===== src/rtl/mult_seq_n.sv =====
// Sequential shift-add multiplier, one multiplier bit per clock, signed or unsigned per operation.
// Optional overflow flag output o_ovf is enabled by defining MULT_SEQ_OVF_FLAG_EN.
module mult_seq_n #(
  parameter int WIDTH = 32,
  parameter int CNT_W = 6
) (
  input  logic             i_clk,
  input  logic             i_rst,
  input  logic             i_start,
  input  logic             i_signed,
  input  logic [WIDTH-1:0] i_a,
  input  logic [WIDTH-1:0] i_b,
  output logic [WIDTH-1:0] o_hi,
  output logic [WIDTH-1:0] o_lo,
  output logic             o_busy,
  output logic             o_done,
`ifdef MULT_SEQ_OVF_FLAG_EN
  output logic             o_ovf,
`endif
  output logic [1:0]       o_dbg_state
);

  // Handshake: o_busy is high from the edge that accepts i_start until the edge
  // that loads o_hi/o_lo; o_done pulses for exactly that one following cycle.
  // i_start is only sampled in IDLE, so requests made while busy are dropped.

  typedef enum logic [1:0] {
    S_IDLE = 2'd0,
    S_CALC = 2'd1,
    S_FIX  = 2'd2
  } state_t;

  localparam logic [CNT_W-1:0] LAST_CNT = CNT_W'(WIDTH - 1);

  state_t                 r_state;
  state_t                 w_next;
  logic                   w_accept;
  logic [WIDTH-1:0]       r_mcand;
  logic [WIDTH-1:0]       r_mplier;
  logic [2*WIDTH-1:0]     r_acc;
  logic [CNT_W-1:0]       r_cnt;
  logic                   r_neg;
  logic [WIDTH-1:0]       w_a_mag;
  logic [WIDTH-1:0]       w_b_mag;
  logic [WIDTH:0]         w_addend;
  logic [WIDTH:0]         w_sum;
  logic [2*WIDTH-1:0]     w_result;

  always_ff @(posedge i_clk or posedge i_rst) begin
    if (i_rst) r_state <= S_IDLE;
    else       r_state <= w_next;
  end

  always_comb begin
    w_next   = r_state;
    w_accept = 1'b0;
    case (r_state)
      S_IDLE: if (i_start) begin
        w_accept = 1'b1;
        w_next   = S_CALC;
      end
      S_CALC: if (r_cnt == LAST_CNT) w_next = S_FIX;
      S_FIX:  w_next = S_IDLE;
      default: w_next = S_IDLE;
    endcase
  end

  // Most-negative operands negate to themselves, which is the correct unsigned magnitude.
  assign w_a_mag  = (i_signed && i_a[WIDTH-1]) ? -i_a : i_a;
  assign w_b_mag  = (i_signed && i_b[WIDTH-1]) ? -i_b : i_b;
  assign w_addend = r_mplier[0] ? {1'b0, r_mcand} : '0;
  assign w_sum    = {1'b0, r_acc[2*WIDTH-1:WIDTH]} + w_addend;
  assign w_result = r_neg ? -r_acc : r_acc;

`ifdef MULT_SEQ_OVF_FLAG_EN
  logic r_sgn;
  logic w_ovf;
  assign w_ovf = r_sgn ? (w_result[2*WIDTH-1:WIDTH] != {WIDTH{w_result[WIDTH-1]}})
                       : (w_result[2*WIDTH-1:WIDTH] != '0);

  always_ff @(posedge i_clk or posedge i_rst) begin
    if (i_rst) begin
      r_sgn <= 1'b0;
      o_ovf <= 1'b0;
    end else begin
      if (w_accept)          r_sgn <= i_signed;
      if (r_state == S_FIX)  o_ovf <= w_ovf;
    end
  end
`endif

  always_ff @(posedge i_clk or posedge i_rst) begin
    if (i_rst) begin
      r_mcand  <= '0;
      r_mplier <= '0;
      r_acc    <= '0;
      r_cnt    <= '0;
      r_neg    <= 1'b0;
      o_hi     <= '0;
      o_lo     <= '0;
      o_busy   <= 1'b0;
      o_done   <= 1'b0;
    end else begin
      o_done <= 1'b0;
      case (r_state)
        S_IDLE: if (w_accept) begin
          r_mcand  <= w_a_mag;
          r_mplier <= w_b_mag;
          r_neg    <= i_signed & (i_a[WIDTH-1] ^ i_b[WIDTH-1]);
          r_acc    <= '0;
          r_cnt    <= '0;
          o_busy   <= 1'b1;
        end
        S_CALC: begin
          // Carry-out of the upper-half add becomes the new MSB after the shift.
          r_acc    <= {w_sum, r_acc[WIDTH-1:1]};
          r_mplier <= r_mplier >> 1;
          r_cnt    <= r_cnt + CNT_W'(1);
        end
        S_FIX: begin
          o_hi   <= w_result[2*WIDTH-1:WIDTH];
          o_lo   <= w_result[WIDTH-1:0];
          o_done <= 1'b1;
          o_busy <= 1'b0;
        end
        default: ;
      endcase
    end
  end

  assign o_dbg_state = r_state;

endmodule


===== config.mk =====
export PLATFORM = asap7
export DESIGN_NAME = mult_seq_n
export DESIGN_NICKNAME = d
export VERILOG_FILES = /design/src/rtl/mult_seq_n.sv
export SDC_FILE = /design/constraint.sdc
export NUM_CORES = 1
export LEC_CHECK = 0
export ABC_AREA = 1
export ABC_CLOCK_PERIOD_IN_PS = 1410
export BUFFER_PORTS_ARGS = -buffer_cell BUFx4_ASAP7_75t_R
export CELL_PAD_IN_SITES_DETAIL_PLACEMENT = 1
export CELL_PAD_IN_SITES_GLOBAL_PLACEMENT = 1
export CORE_MARGIN = 2
export CORE_UTILIZATION = 35
export CORNER = WC
export DETAILED_ROUTE_END_ITERATION = 7
export PLACE_DENSITY_LB_ADDON = 0.08
export SLEW_MARGIN = 30
export SYNTH_ARGS = -nofsm -noshare
export SYNTH_HDL_FRONTEND = slang
export SYNTH_SLANG_ARGS = --single-unit

===== constraint.sdc =====
# times in ps, capacitances in fF
create_clock -name i_clk -period 1410 [get_ports i_clk]
set_clock_uncertainty 5 [all_clocks]
set_input_delay 423 -clock i_clk [delete_from_list [all_inputs] [get_ports i_clk]]
set_output_delay 423 -clock i_clk [all_outputs]
set_load 0.5 [all_outputs]

===== asap7_excerpts/config.mk =====
# Excerpt of asap7/config.mk
# The design's config.mk overrides what is set with ?=.
export DONT_USE_CELLS          = *x1p*_ASAP7* *xp*_ASAP7*
export DONT_USE_CELLS          += SDF* ICG*
export PLACE_DENSITY ?= 0.60
export MIN_ROUTING_LAYER       ?= M2
export MIN_CLK_ROUTING_LAYER   ?= M4
export MAX_ROUTING_LAYER       ?= M7

===== asap7_excerpts/tech.lef =====
# Excerpt of asap7/lef/asap7_tech_1x_201209.lef
LAYER M1
  TYPE ROUTING ;
  DIRECTION VERTICAL ;
  PITCH 0.036 ;
  WIDTH 0.018 ;
END M1
LAYER M2
  TYPE ROUTING ;
  DIRECTION HORIZONTAL ;
  WIDTH 0.018 ;
  PITCH 0.045 0.036 ;
END M2
LAYER M3
  TYPE ROUTING ;
  DIRECTION VERTICAL ;
  PITCH 0.036 ;
  WIDTH 0.018 ;
END M3
LAYER M4
  TYPE ROUTING ;
  DIRECTION HORIZONTAL ;
  PITCH 0.048 ;
  WIDTH 0.024 ;
END M4
LAYER M5
  TYPE ROUTING ;
  DIRECTION VERTICAL ;
  PITCH 0.048 ;
  WIDTH 0.024 ;
END M5
LAYER M6
  TYPE ROUTING ;
  DIRECTION HORIZONTAL ;
  PITCH 0.064 ;
  WIDTH 0.032 ;
END M6
LAYER M7
  TYPE ROUTING ;
  DIRECTION VERTICAL ;
  PITCH 0.064 ;
  WIDTH 0.032 ;
  TYPE ROUTING ;
  DIRECTION VERTICAL ;
END M7
# Excerpt of asap7/lef/asap7sc7p5t_28_R_1x_220121a.lef
SITE asap7sc7p5t
  CLASS CORE ;
  SIZE 0.054 BY 0.270 ;
END asap7sc7p5t

===== asap7_excerpts/setRC.tcl =====
# Excerpt of asap7/setRC.tcl
# Resistance in kohm and capacitance in fF, per um of wire. Final timing uses extracted values instead.
set_layer_rc -layer M2 -resistance 4.62311E-02 -capacitance 1.84542E-01
set_layer_rc -layer M3 -resistance 3.63251E-02 -capacitance 1.53955E-01
set_layer_rc -layer M4 -resistance 2.03083E-02 -capacitance 1.89434E-01
set_layer_rc -layer M5 -resistance 1.93005E-02 -capacitance 1.71593E-01
set_layer_rc -layer M6 -resistance 1.18619E-02 -capacitance 1.76146E-01
set_layer_rc -layer M7 -resistance 1.25311E-02 -capacitance 1.47030E-01
set_wire_rc -signal -resistance 3.23151E-02 -capacitance 1.73323E-01
set_wire_rc -clock -resistance 5.13971E-02 -capacitance 1.44549E-01

===== asap7_excerpts/cells.lib =====
/* Parts of the Liberty data used for synthesis and timing (excerpt, values as in the source). It
   holds, for a selection of cell families, the type with the most total area after synthesis (run
   1). Some cells of the worst setup path after layout (run 1) are included. Some of that path's
   arcs have their delay table, with only the index points near the path's slews and loads. The
   other tables are samples, cut to their first index points. Units and nominal conditions, the same
   in each file, are given once. Other cells, attributes and tables are omitted. */
/* asap7/lib/NLDM/asap7sc7p5t_INVBUF_RVT_SS_nldm_220122.lib.gz */
library (asap7sc7p5t_INVBUF_RVT_SS_nldm_211120) {
  delay_model : table_lookup;
  capacitive_load_unit (1,ff);
  leakage_power_unit : "1pW";
  time_unit : "1ps";
  voltage_unit : "1V";
  input_threshold_pct_fall : 50;
  input_threshold_pct_rise : 50;
  nom_temperature : 100;
  nom_voltage : 0.63;
  output_threshold_pct_fall : 50;
  output_threshold_pct_rise : 50;
  slew_lower_threshold_pct_fall : 10;
  slew_lower_threshold_pct_rise : 10;
  slew_upper_threshold_pct_fall : 90;
  slew_upper_threshold_pct_rise : 90;
  operating_conditions (PVT_0P63V_100C) {
    process : 1;
    temperature : 100;
    voltage : 0.63;
  }
  lu_table_template (delay_template_7x7_x1) {
    variable_1 : input_net_transition;
    variable_2 : total_output_net_capacitance;
  }
  cell (BUFx4_ASAP7_75t_R) {
    area : 0.10206;
    pin (Y) {
      direction : output;
      function : "A";
      max_capacitance : 184.32;
      timing () {
        related_pin : "A";
        timing_sense : positive_unate;
        timing_type : combinational;
        cell_rise (delay_template_7x7_x1) {
          index_1 ("80, 160, 320");
          index_2 ("2.88, 5.76");
          values ( \
            "59.8078, 65.8752", \
            "78.3359, 84.8688", \
            "103.817, 111.04" \
          );
        }
      }
    }
    pin (A) {
      direction : input;
      capacitance : 0.511385;
    }
  }
  cell (INVx3_ASAP7_75t_R) {
    area : 0.0729;
    pin (Y) {
      direction : output;
      function : "!A";
      max_capacitance : 92.16;
      timing () {
        related_pin : "A";
        timing_sense : negative_unate;
        timing_type : combinational;
        cell_rise (delay_template_7x7_x1) {
          index_1 ("40, 80, 160");
          index_2 ("11.52, 23.04");
          values ( \
            "42.6919, 67.225", \
            "56.9898, 82.3563", \
            "77.2966, 110.864" \
          );
        }
      }
    }
    pin (A) {
      direction : input;
      capacitance : 1.64217;
    }
  }
}
/* asap7/lib/NLDM/asap7sc7p5t_OA_RVT_SS_nldm_211120.lib.gz */
library (asap7sc7p5t_OA_RVT_SS_nldm_211120) {
  power_lut_template (power_template_7x7_x1) {
    variable_1 : input_transition_time;
    variable_2 : total_output_net_capacitance;
  }
  cell (OAI21x1_ASAP7_75t_R) {
    area : 0.11664;
    leakage_power () {
      value : 1909.21;
    }
    pin (Y) {
      direction : output;
      function : "(!A1 * !A2) + (!B)";
      max_capacitance : 46.08;
      internal_power () {
        related_pin : "B";
        when : "(!A1 * A2)";
        rise_power (power_template_7x7_x1) {
          index_1 ("5, 10, 20");
          index_2 ("0.72, 1.44");
          values ( \
            "0.260313, 0.26357", \
            "0.255686, 0.258936", \
            "0.249446, 0.253824" \
          );
        }
      }
    }
    pin (A1) {
      direction : input;
      capacitance : 1.02824;
    }
    pin (A2) {
      direction : input;
      capacitance : 0.874367;
    }
    pin (B) {
      direction : input;
      capacitance : 1.16756;
    }
  }
}
/* asap7/lib/NLDM/asap7sc7p5t_SEQ_RVT_SS_nldm_220123.lib */
library (asap7sc7p5t_SEQ_RVT_SS_nldm_220123) {
  lu_table_template (delay_template_7x7) {
    variable_1 : input_net_transition;
    variable_2 : total_output_net_capacitance;
  }
  power_lut_template (passive_power_template_7x1) {
    variable_1 : input_transition_time;
  }
  cell (DFFASRHQNx1_ASAP7_75t_R) {
    area : 0.37908;
    leakage_power () {
      value : 4004.39;
    }
    pin (QN) {
      direction : output;
      function : "IQN";
      max_capacitance : 46.08;
      timing () {
        related_pin : "CLK";
        timing_sense : non_unate;
        timing_type : rising_edge;
        cell_fall (delay_template_7x7) {
          index_1 ("20, 40");
          index_2 ("2.88, 5.76, 11.52");
          values ( \
            "109.433, 129.978, 162.66", \
            "116.347, 136.878, 169.595" \
          );
        }
      }
    }
    pin (CLK) {
      direction : input;
      capacitance : 0.433982;
      internal_power () {
        when : "(!D * !RESETN * !SETN * !QN)";
        rise_power (passive_power_template_7x1) {
          index_1 ("5, 10, 20");
          values ( \
            "0.212268, 0.210696, 0.208206" \
          );
        }
      }
    }
    pin (D) {
      direction : input;
      capacitance : 0.527811;
    }
    pin (RESETN) {
      direction : input;
      capacitance : 0.704025;
    }
    pin (SETN) {
      direction : input;
      capacitance : 1.02641;
    }
    ff (IQN,IQNN) {
      clear : "!SETN";
      clocked_on : "CLK";
      next_state : "!D";
      preset : "!RESETN";
    }
  }
}
/* asap7/lib/NLDM/asap7sc7p5t_SIMPLE_RVT_SS_nldm_211120.lib.gz */
library (asap7sc7p5t_SIMPLE_RVT_SS_nldm_211120) {
  cell (NOR2x1_ASAP7_75t_R) {
    area : 0.08748;
    leakage_power () {
      value : 1352.53;
    }
    pin (Y) {
      direction : output;
      function : "(!A * !B)";
      max_capacitance : 46.08;
    }
    pin (A) {
      direction : input;
      capacitance : 0.940205;
    }
    pin (B) {
      direction : input;
      capacitance : 0.955654;
    }
  }
}

The excerpt's cells in the synthesized netlist (run 1)
Cells by type: DFFASRHQNx1 (count 203, total area 76.953 µm²); OAI21x1 (count 157, total area 18.312 µm²); NOR2x1 (count 184, total area 16.096 µm²); BUFx4 (count 1, total area 0.102 µm²); types not in the excerpt (31) (count 1368, total area 122.822 µm²); all cells (count 1913, total area 234.286 µm²).

Cell delays on the worst setup path of the routed design (run 1)
Loads are pin plus wire capacitance. Wire resistance can move a delay away from a plain table lookup.

Kind: register -> output. Clock arrival at the launching flip-flop: 120.3 ps.

Arcs: DFFASRHQNx1 (pins CLK to QN, edges rise to fall, wire delay to the input 0.0 ps, input transition 21.0 ps, output load 9.30 fF, arc delay 149.7 ps); INVx3 (pins A to Y, edges fall to rise, wire delay to the input 1.2 ps, input transition 126.3 ps, output load 23.01 fF, arc delay 91.5 ps); BUFx4 (pins A to Y, edges rise to rise, wire delay to the input 5.0 ps, input transition 142.8 ps, output load 1.73 fF, arc delay 71.8 ps).

Data arrival time: 439.8 ps. Data required time: 982.0 ps. Setup slack: 542.2 ps.

==> results of run 1 <==
-- worst paths after layout --
check,start,to,slack (ps)
worst max-delay path,o_dbg_state[0]$_DFFE_PP0P_,o_dbg_state[0],542
worst min register to register,r_mplier[26]$_DFFE_PP0P_,r_mplier[26]$_DFFE_PP0P_,76
min in group asynchronous,i_rst,o_hi[25]$_DFFE_PP0P_,313
worst max register to register,r_mplier[0]$_DFFE_PP0P_,r_acc[55]$_DFFE_PP0P_,723
max in group asynchronous,i_rst,r_mplier[18]$_DFFE_PP0P_,845
worst min-delay path,r_mplier[26]$_DFFE_PP0P_,r_mplier[26]$_DFFE_PP0P_,76
-- synth_stat cells --
cell         instances
BUFx2              108
OAI22x1             27
BUFx3                6
AO21x1             179
INVx1              310
NAND2x2             11
OA21x2              48
XNOR2x2              5
OR4x1               10
XOR2x2             100
DFFASRHQNx1        203
XNOR2x1              2
BUFx4                1
AOI21x1             73
BUFx12f              1
AND2x2              71
AO32x1              41
OR2x2               10
AND2x4               2
OR3x2                1
AO22x1               6
FAx1                 1
AO22x2               2
NOR3x1              18
BUFx6f               3
NOR2x2              11
OR3x1               49
TIEHIx1              1
NAND2x1            167
INVx2                6
AND4x1               8
NAND3x1             17
AND3x1              74
OAI21x1            157
NOR2x1             184
-- critical path, stage by stage (launching register included) --
cell	delay [ps]
DFFASRHQNx1	150
INVx3	92
BUFx4	72
-- layer usage --
metal | global-route usage | routed length (um) | part of all wire | vias to the layer above
M1 | - | - | - | 6480
M2 | 0.205 | 2790 | 0.48 | 9325
M3 | 0.141 | 2550 | 0.44 | 490
M4 | 0.0163 | 325 | 0.056 | 79
M5 | 0.0103 | 97 | 0.017 | 0
M6 | 0 | 0 | 0 | 0
M7 | 0 | 0 | 0 | -
-- through the flow --
stage | power (W) | instances | hold WS (ps)
final | 0.000955 | 2426 | 75.8
after global routing | 0.00100 | 2426 | 78.4
after CTS | 0.000957 | 2416 | 76.1
after detailed placement | 0.000837 | 2390 | 76.4
after global placement | 0.000832 | 2386 | 75.5
after floorplan | 0.000747 | 2115 | 72.2
-- registers in the layout, indices dropped and copies added (netlist names) --
name	count
r_mplier	32
o_busy	1
o_hi	32
r_cnt	6
o_dbg_state	2
r_acc	64
r_mcand	32
r_neg	1
o_done	1
o_lo	32
-- cells by family after synthesis --
group	share of synthesized area
buffers and inverters	0.0986
other	0.000187
AND/OR/NAND/NOR	0.254
XOR/XNOR	0.0734
AO/OA/AOI/OAI	0.244
adder cells (fa/ha/maj)	0.000871
flip-flops	0.328
-- layout make-up --
| class | instances | area share |
|---|---|---|
| repair buffers | 166 | 0.0695 |
| inverters | 316 | 0.0530 |
| flip-flops and latches | 203 | 0.289 |
| clock inverters | 6 | 0.00340 |
| tie cells | 203 | 0.0334 |
| well taps | 238 | 0.0261 |
| multi-input cells | 1274 | 0.505 |
| clock buffers | 20 | 0.0202 |
-- layout by cell type, fill, tap and decap left out, drive strengths merged --
master	instances
FA	1
AO21	179
XOR2	100
OAI22	27
NOR2	195
INV	321
CKINVDC	1
TIEHI	203
OAI21	157
XNOR2	7
AO22	8
NOR3	18
OR4	10
AO32	41
AND2	73
NAND3	17
AND4	8
NAND2	178
AOI21	73
AND3	74
BUF	186
DFFASRHQN	203
OA21	48
OR3	50
OR2	10
-- power breakdown --
group,switching [W],internal (W)
Clock,0.0000532,0.0000648
Combinational,0.000304,0.000266
Sequential,0.0000587,0.000205
==> flow_metrics.tcl, run 1 <==
set metrics [dict create \
    drive_above_1_share 0.214 \
    path_max_fanout 35 \
    drv_slew 0 \
    cts_resized 0 \
    ir_worst_vdd_v 0.00112 \
    post-dp-hpwl_mm 4.55 \
    seq_area_frac_synth 0.328 \
    crit_type "reg2out" \
    cts_root_buf "BUFx8" \
    syn_area_sq_um 234 \
    hold_viol_final 0 \
    ant_nets 0 \
    status "finished clean" \
    dpl-instance-area_sq_um 257 \
    grt_usage 0.0762 \
    drc_errors 0 \
    viasPerCell 6.75 \
    setup_viol 0 \
    htree_levels 1 \
    ys_ff_latch 203 \
    arrival_ps 440 \
    die_h_um 29.9 \
    cp_data_required_time_ps 982 \
    initial_core_util 0.354 \
    ios 136 \
    crit_path_start_kind "flip-flop" \
    nFillCells 4250 \
    clockBufferDepth 3 \
    antennaDiodeCount 0 \
    core_area_sq_um 662 \
    yosysTopAreaCell "DFFASRHQNx1" \
    rsz0062_at_grt "false" \
    drt_iter0_drc 369 \
    layout.nets 2248 \
    synthDistinctLibCells 35 \
    clk_pin_slew_ps 23 \
    clkLatencyLatePin_ps 124 \
    worst_slack_ps 542 \
    holdPathStages 1 \
    finalInstanceArea_sq_um 266 \
    wire_per_inst_um 2.37 \
    grt.overflow.total 0 \
    cts_tree "done" \
    tns_ps 0 \
    globalplace.congestion 0.550 \
    cts_buffers 15 \
    routed_wl_mm 5.76 \
    postCtsSetupRepairBufs 0 \
    fmax_mhz 1150 \
    relSlewSlack 0.372 \
    place_ws_ps 473 \
    tightest_slew_ps 201 \
    io_buffers 135 \
    area_growth_syn_to_layout_pct 13.5 \
    ys_warn_count 1 \
    grt_start_max_net_pins 72 \
    first_pass_iters 4 \
    syn_inst 1913 \
    finalCriticalPeriod_ps 868 \
    synth_area_leaders "DFFASRHQNx1 33%, OAI21x1 7.8%, NOR2x1 6.9%, XOR2x2 6.8%, AO21x1 6.7%" \
    p_per_area_nw_per_um2 3590 \
    postCtsHoldBufs 0 \
    drv_cap 0 \
    utilization 0.401 \
    rows 95 \
    hold_path_class "reg2reg" \
    die_area_sq_um 892 \
    leakage_nw 2660 \
    synthDominantCellAreaShare 0.328 \
    grt_pass1_wl_mm 8.88 \
    multi_input_area_sq_um 134 \
    cp-end-kind "output port" \
    period_share 0.615 \
    reg2reg_depth 13 \
    die_w_um 29.9 \
    synth_area_per_cell_sq_um 0.122 \
    grt_pass1_vias 15400 \
    num_vias 16400 \
    cts_sinks 203 \
    seq_area_sq_um 77.0 \
]
Power figures use the tool's default switching activity.
==> inputs of run 2 (changes only) <==
--- a/config.mk
+++ b/config.mk
@@ -5,8 +5,8 @@
 export SDC_FILE = /design/constraint.sdc
 export NUM_CORES = 1
 export LEC_CHECK = 0
-export ABC_AREA = 1
-export ABC_CLOCK_PERIOD_IN_PS = 1410
+export ABC_AREA = 0
+export ABC_CLOCK_PERIOD_IN_PS = 759
 export BUFFER_PORTS_ARGS = -buffer_cell BUFx4_ASAP7_75t_R
 export CELL_PAD_IN_SITES_DETAIL_PLACEMENT = 1
 export CELL_PAD_IN_SITES_GLOBAL_PLACEMENT = 1
==> constraint.sdc (replaced) <==
# times in ps, capacitances in fF
create_clock -name i_clk -period 759 [get_ports i_clk]
set_clock_uncertainty 5 [all_clocks]
set_input_delay 227.7 -clock i_clk [delete_from_list [all_inputs] [get_ports i_clk]]
set_output_delay 227.7 -clock i_clk [all_outputs]
set_load 0.5 [all_outputs]
==> run 2 against run 1 <==
  * Routed wire length down 2.5%
  * Register-to-register slack worse by 680 ps
  * Total power up 110%
  * Count of clock-buffer cells in the layout up 1
  * Combinational power up 120%
  * Clock power up 78%
  * Die area down 4.3%
  * Critical path depth up 8
  * Flip-flop and latch count unchanged
==> flow_metrics.tcl, run 2 <==
set metrics [dict create \
    rr_endpoint "r_acc[56]$_DFFE_PP0P_" \
    grt_usage 0.0769 \
    cts_sinks 203 \
    initial_core_util 0.356 \
    ant_nets 0 \
    area_growth_syn_to_layout_pct 14.3 \
    ff2ff_setup_slack_ps 44 \
    core_area_sq_um 625 \
    hold_end "r_mplier[9]$_DFFE_PP0P_" \
    hold_viol_final 0 \
    hold-worst-slack_ps 75.6 \
    die_area_sq_um 854 \
    synth_area_leaders "DFFASRHQNx1 35%, XNOR2x2 8.1%, AO21x1 5.7%, BUFx2 4.6%, OA21x2 4.4%" \
    min_from "r_mplier[9]$_DFFE_PP0P_" \
    antennaDiodeCount 0 \
    drive_above_1_share 0.374 \
    crit_path_start_kind "flip-flop" \
    routed_wl_mm 5.62 \
    cts_buffers 15 \
    tns_ps 0 \
    synthFlopType "DFFASRHQNx1" \
    largest_register_ffs 64 \
    period_share 0.942 \
    drt_iter0_drc 422 \
    drv_slew 0 \
    yosysTopAreaCell "DFFASRHQNx1" \
    p_per_area_nw_per_um2 7960 \
    timing.critical_path.mode_cell "OR3x1" \
    clkLatencyLatePin_ps 122 \
    yosysMostFrequentCell "DFFASRHQNx1" \
    tightest_slew_ps 207 \
    relSlewSlack 0.355 \
    first_pass_iters 4 \
    clockBufferDepth 3 \
    grt_start_max_net_pins 72 \
    grt_pass1_vias 14600 \
    seq_area_frac_synth 0.346 \
    postCtsHoldBufs 0 \
    synthDominantCellAreaShare 0.346 \
    status "finished clean" \
    layout.nets 1983 \
    die_w_um 29.2 \
    ys_warn_count 1 \
    num_vias 16000 \
    globalplace.congestion 0.558 \
    path_cells "BUFx6f -> BUFx2 -> AOI21x1 -> OR3x1 -> AO33x2 -> OR3x1 -> OR3x1 -> AND3x1 -> XNOR2x2 -> AO32x1" \
    regMostFlops "r_acc" \
    r2r-start "r_mplier[0]$_DFFE_PP0P_" \
    fmax_mhz 1400 \
    crit_type "reg2reg" \
    holdPathStages 1 \
    arrival_ps 800 \
    htree_levels 1 \
    cp-end-kind "flip-flop" \
    cts_resized 0 \
    postCtsSetupRepairBufs 0 \
    wire_per_inst_um 2.61 \
    slowest_stage "DFFASRHQNx1" \
    cts_root_buf "BUFx8" \
    synth_commonest_cells "203 x DFFASRHQNx1, 145 x AO21x1, 139 x BUFx2" \
    setup_viol 0 \
    async_flop_share 1.00 \
    syn_area_sq_um 223 \
    synth_area_per_cell_sq_um 0.137 \
    die_h_um 29.2 \
    finalCriticalPeriod_ps 715 \
    ios 136 \
    viasPerCell 7.43 \
    rows 92 \
    clk_pin_slew_ps 21 \
    grt.overflow.total 0 \
    ys_ff_latch 203 \
    drc_errors 0 \
    drv_cap 0 \
    cts_tree "done" \
    max_stage_delay_ps 133 \
    path_max_fanout 46 \
    final_cell_mix "203 x DFFASRHQNx1, 203 x TIEHIx1, 145 x AO21x1, 135 x BUFx4, 122 x INVx1" \
    hold_path_class "reg2reg" \
    io_buffers 135 \
    cp_data_required_time_ps 844 \
    ir_worst_vdd_v 0.00196 \
    rsz0062_at_grt "false" \
    synthDistinctLibCells 42 \
    grt_pass1_wl_mm 8.58 \
    post-dp-hpwl_mm 4.37 \
    leakage_nw 2750 \
    syn_inst 1629 \
    reg2reg_depth 10 \
]
[run 2: cell types whose count changed in the layout (fill, tap and decap cells not counted), sizes merged, moves of 30 or more]
cell	change
AND2	+33
AO21	-34
AO221	+30
AOI21	-46
BUF	+48
INV	-192
NAND2	-119
NOR2	-145
OA21	+47
OAI21	-112
OR2	+50
XNOR2	+106
XOR2	-57
[run 2: per-layer routing]
layer	up-vias	GRT usage	wire length, um
M3	564	0.145	2550
M6	0	0	0
M5	2	0.0116	100
M1	6031	-	-
M4	78	0.0177	367
M2	9313	0.201	2600
M7	-	0	0
[run 2: worst max path at each step]
stage / from / end / slack (ps) / cells after the start
after floorplan: r_mplier[0]$_DFFE_PP0P_ / r_acc[49]$_DFFE_PP0P_ / 2 / 16
after global placement: i_b[3] / r_mplier[28]$_DFFE_PP0P_ / -8 / 9
after detailed placement: i_b[3] / r_mplier[28]$_DFFE_PP0P_ / -9 / 9
after CTS: r_mplier[0]$_DFFE_PP0P_ / r_acc[57]$_DFFE_PP0P_ / 54 / 10
after global routing: r_mplier[0]$_DFFE_PP0P_ / r_acc[56]$_DFFE_PP0P_ / 29 / 10
final: r_mplier[0]$_DFFE_PP0P_ / r_acc[56]$_DFFE_PP0P_ / 44 / 10
[run 2: final cells by class]
| type | instances | area [sq um] |
|---|---|---|
| inverters | 125 | 5.58 |
| clock buffers | 21 | 5.35 |
| flip-flops and latches | 203 | 77.0 |
| tie cells | 203 | 8.88 |
| well taps | 231 | 6.74 |
| clock inverters | 4 | 0.408 |
| repair buffers | 213 | 21.3 |
| fillers | 3724 | 371 |
| multi-input cells | 1153 | 129 |
[run 2: through the flow]
stage                     std cells  total power [W]  worst slack [ps]  utilization  cell area (sq um)
after floorplan                1831          0.00167              2.43            -                232
after global placement         2116          0.00181             -7.75        0.394                246
after detailed placement       2120          0.00182             -8.79        0.395                247
after CTS                      2145          0.00203              54.3        0.404                253
after global routing           2153          0.00211              29.5        0.407                254
final                          2153          0.00203              44.2        0.407                254
[run 2: report_power, final]
part	total (W)	leakage, nW	switching [W]	internal [W]
Sequential	0.000532	449	0.000161	0.000370
Clock	0.000210	120	0.0000933	0.000117
Combinational	0.00128	2180	0.000578	0.000703
[run 2: cell families after synthesis]
group	count (synthesis)	share of synthesized area
adder cells (fa/ha/maj)	21	0.0127
buffers and inverters	272	0.0740
AO/OA/AOI/OAI	459	0.238
other	1	0.000197
flip-flops	203	0.346
XOR/XNOR	156	0.112
AND/OR/NAND/NOR	517	0.217
[run 2: critical path: cells and delay by family (launching register included)]
family / cells / cell delay [ps]
AND/OR/NAND/NOR: 4 / 180
buffers and inverters: 2 / 162
flip-flops: 1 / 133
AO/OA/AOI/OAI: 3 / 132
XOR/XNOR: 1 / 45
==> inputs of run 3 (changes only) <==
--- a/config.mk
+++ b/config.mk
@@ -7,13 +7,13 @@
 export LEC_CHECK = 0
 export ABC_AREA = 0
 export ABC_CLOCK_PERIOD_IN_PS = 759
-export BUFFER_PORTS_ARGS = -buffer_cell BUFx4_ASAP7_75t_R
 export CELL_PAD_IN_SITES_DETAIL_PLACEMENT = 1
 export CELL_PAD_IN_SITES_GLOBAL_PLACEMENT = 1
 export CORE_MARGIN = 2
 export CORE_UTILIZATION = 35
 export CORNER = WC
 export DETAILED_ROUTE_END_ITERATION = 7
+export DONT_BUFFER_PORTS = 1
 export PLACE_DENSITY_LB_ADDON = 0.08
 export SLEW_MARGIN = 30
 export SYNTH_ARGS = -nofsm -noshare
==> run 3 against run 2 <==
  * Non-clock buffer count shrank 157
  * Critical path depth fell by 2
  * Routed wire length increased by 2.1%
  * Flip-flop and latch count did not move
  * Global-route usage increased by 0.063 points
  * Critical path type unchanged
  * Largest power group unchanged
==> flow_metrics.tcl, run 3 (synthesis gave the netlist of run 2 again) <==
set metrics [dict create \
    clockBufferDepth 3 \
    relSlewSlack 0.402 \
    cellInternalPower_w 0.00116 \
    die_w_um 29.2 \
    htree_levels 1 \
    min_from "r_mplier[19]$_DFFE_PP0P_" \
    utilization 0.383 \
    r2r-start "r_mplier[0]$_DFFE_PP0P_" \
    switching_share 0.416 \
    die_h_um 29.2 \
    drv_cap 0 \
    crit_path_start_kind "flip-flop" \
    postCtsHoldBufs 0 \
    drv_slew 0 \
    wl_m2_mm 2.56 \
    rows 92 \
    layout.nets 1826 \
    rr_endpoint "r_acc[57]$_DFFE_PP0P_" \
    postCtsSetupRepairBufs 0 \
    finalCriticalPeriod_ps 700 \
    setup_viol 0 \
    m4WireLength_um 466 \
    regMostFlops "r_acc" \
    cts_resized 0 \
    initial_core_util 0.356 \
    grt_start_max_net_pins 72 \
    p_per_area_nw_per_um2 8320 \
    p_comb_frac 0.627 \
    cts_root_buf "BUFx8" \
    wire_per_inst_um 2.87 \
    viasPerCell 7.90 \
    clkLatencyLatePin_ps 121 \
    drive_above_1_share 0.318 \
    hold_path_class "reg2reg" \
    core_area_sq_um 625 \
    first_pass_iters 4 \
    tightest_slew_ps 191 \
    antennaDiodeCount 0 \
    hold_viol_final 0 \
    holdPathStages 1 \
    drt_iter0_drc 378 \
    clkPwrFrac 0.106 \
    grt_usage 0.0775 \
    drc_errors 0 \
    dpl-instance-area_sq_um 231 \
    status "finished clean" \
    cp-end-kind "flip-flop" \
    num_vias 15800 \
    nFillCells 3618 \
    cts_tree "done" \
    ant_nets 0 \
    grt.overflow.total 0 \
    post-dp-hpwl_mm 4.28 \
    globalplace.congestion 0.574 \
    tns_ps 0 \
    arrival_ps 773 \
    crit_type "reg2reg" \
    cts_sinks 203 \
    io_buffers 0 \
    grt_pass1_wl_mm 8.50 \
    path_max_fanout 54 \
    rsz0062_at_grt "false" \
    clk_pin_slew_ps 22 \
    p_sw_w 0.000828 \
    ff2ff_setup_slack_ps 59 \
    reg2reg_depth 8 \
    final_cell_mix "203 x DFFASRHQNx1, 203 x TIEHIx1, 145 x AO21x1, 122 x INVx1, 113 x XNOR2x2" \
    largest_register_ffs 64 \
    leakage_nw 2350 \
    seq_area_sq_um 77.0 \
    period_share 0.922 \
    power_frac_seq 0.267 \
    fmax_mhz 1430 \
    routed_wl_mm 5.74 \
    route.m3.wl_mm 2.60 \
    area_growth_syn_to_layout_pct 7.51 \
    die_area_sq_um 854 \
    finalInstanceArea_sq_um 239 \
    grt_pass1_vias 14000 \
    hold_end "r_mplier[19]$_DFFE_PP0P_" \
    multi_input_area_sq_um 129 \
    ios 136 \
    cp_data_required_time_ps 832 \
    ir_worst_vdd_v 0.00211 \
    cts_buffers 15 \
]
==> run 3: cell types whose count changed in the layout (fill, tap and decap cells not counted), sizes merged <==
cell	before	now
BUF	234	77
==> run 3: per-stage QoR <==
stage | setup slack, ps | hold WS, ps | power (W) | std cells
2_1_floorplan | 2.43 | 72.7 | 0.00167 | 1831
3_3_place_gp | 27.7 | 75.6 | 0.00178 | 1963
5_1_grt | 51.1 | 68.3 | 0.00208 | 1996
4_1_cts | 71.1 | 77.1 | 0.00200 | 1988
3_5_place_dp | 25.0 | 76.9 | 0.00178 | 1963
6_report | 58.9 | 76.3 | 0.00199 | 1996
==> run 3: how the worst max path moves through the flow <==
stage                            start                        to  slack, ps  cells after the start
6_report       r_mplier[0]$_DFFE_PP0P_     r_acc[57]$_DFFE_PP0P_         59                      8
4_1_cts        r_mplier[0]$_DFFE_PP0P_     r_acc[46]$_DFFE_PP0P_         71                      9
3_5_place_dp                    i_b[3]  r_mplier[28]$_DFFE_PP0P_         25                      8
5_1_grt        r_mplier[0]$_DFFE_PP0P_     r_acc[46]$_DFFE_PP0P_         51                      9
2_1_floorplan  r_mplier[0]$_DFFE_PP0P_     r_acc[49]$_DFFE_PP0P_          2                     16
3_3_place_gp                    i_b[3]  r_mplier[28]$_DFFE_PP0P_         28                      8
==> run 3: final cells by class <==
type / count / share of cell area
Tap cell: 231 / 0.0282
Multi-Input combinational cell: 1153 / 0.540
Clock buffer: 21 / 0.0221
Inverter: 125 / 0.0233
Sequential cell: 203 / 0.322
Clock inverter: 4 / 0.00171
Tie cell: 203 / 0.0371
Timing Repair Buffer: 56 / 0.0265
==> run 3: power groups by stage <==
stage                     Combinational, W  Sequential [W]  Clock [W]
after floorplan                    0.00122        0.000445          0
after global placement             0.00124        0.000535          0
after detailed placement           0.00124        0.000536          0
after CTS                          0.00125        0.000532   0.000216
after global routing               0.00131        0.000544   0.000224
final                              0.00125        0.000532   0.000211
==> run 3: critical path, cell delays in order, from the launching register on <==
cell and delay (ps):
DFFASRHQNx1 129, BUFx6f 68, OR5x1 100, AO33x2 76, OR2x2 41, OR5x1 77, OA211x2 60, XNOR2x2 42
OAI22x1 20
==> run 3: per-layer routing <==
layer	track usage	vias to the layer above	part of all wire
M6	0	0	0
M1	-	5717	-
M7	0	-	0
M4	0.0224	85	0.081
M3	0.145	711	0.45
M5	0.0118	0	0.020
M2	0.199	9255	0.45
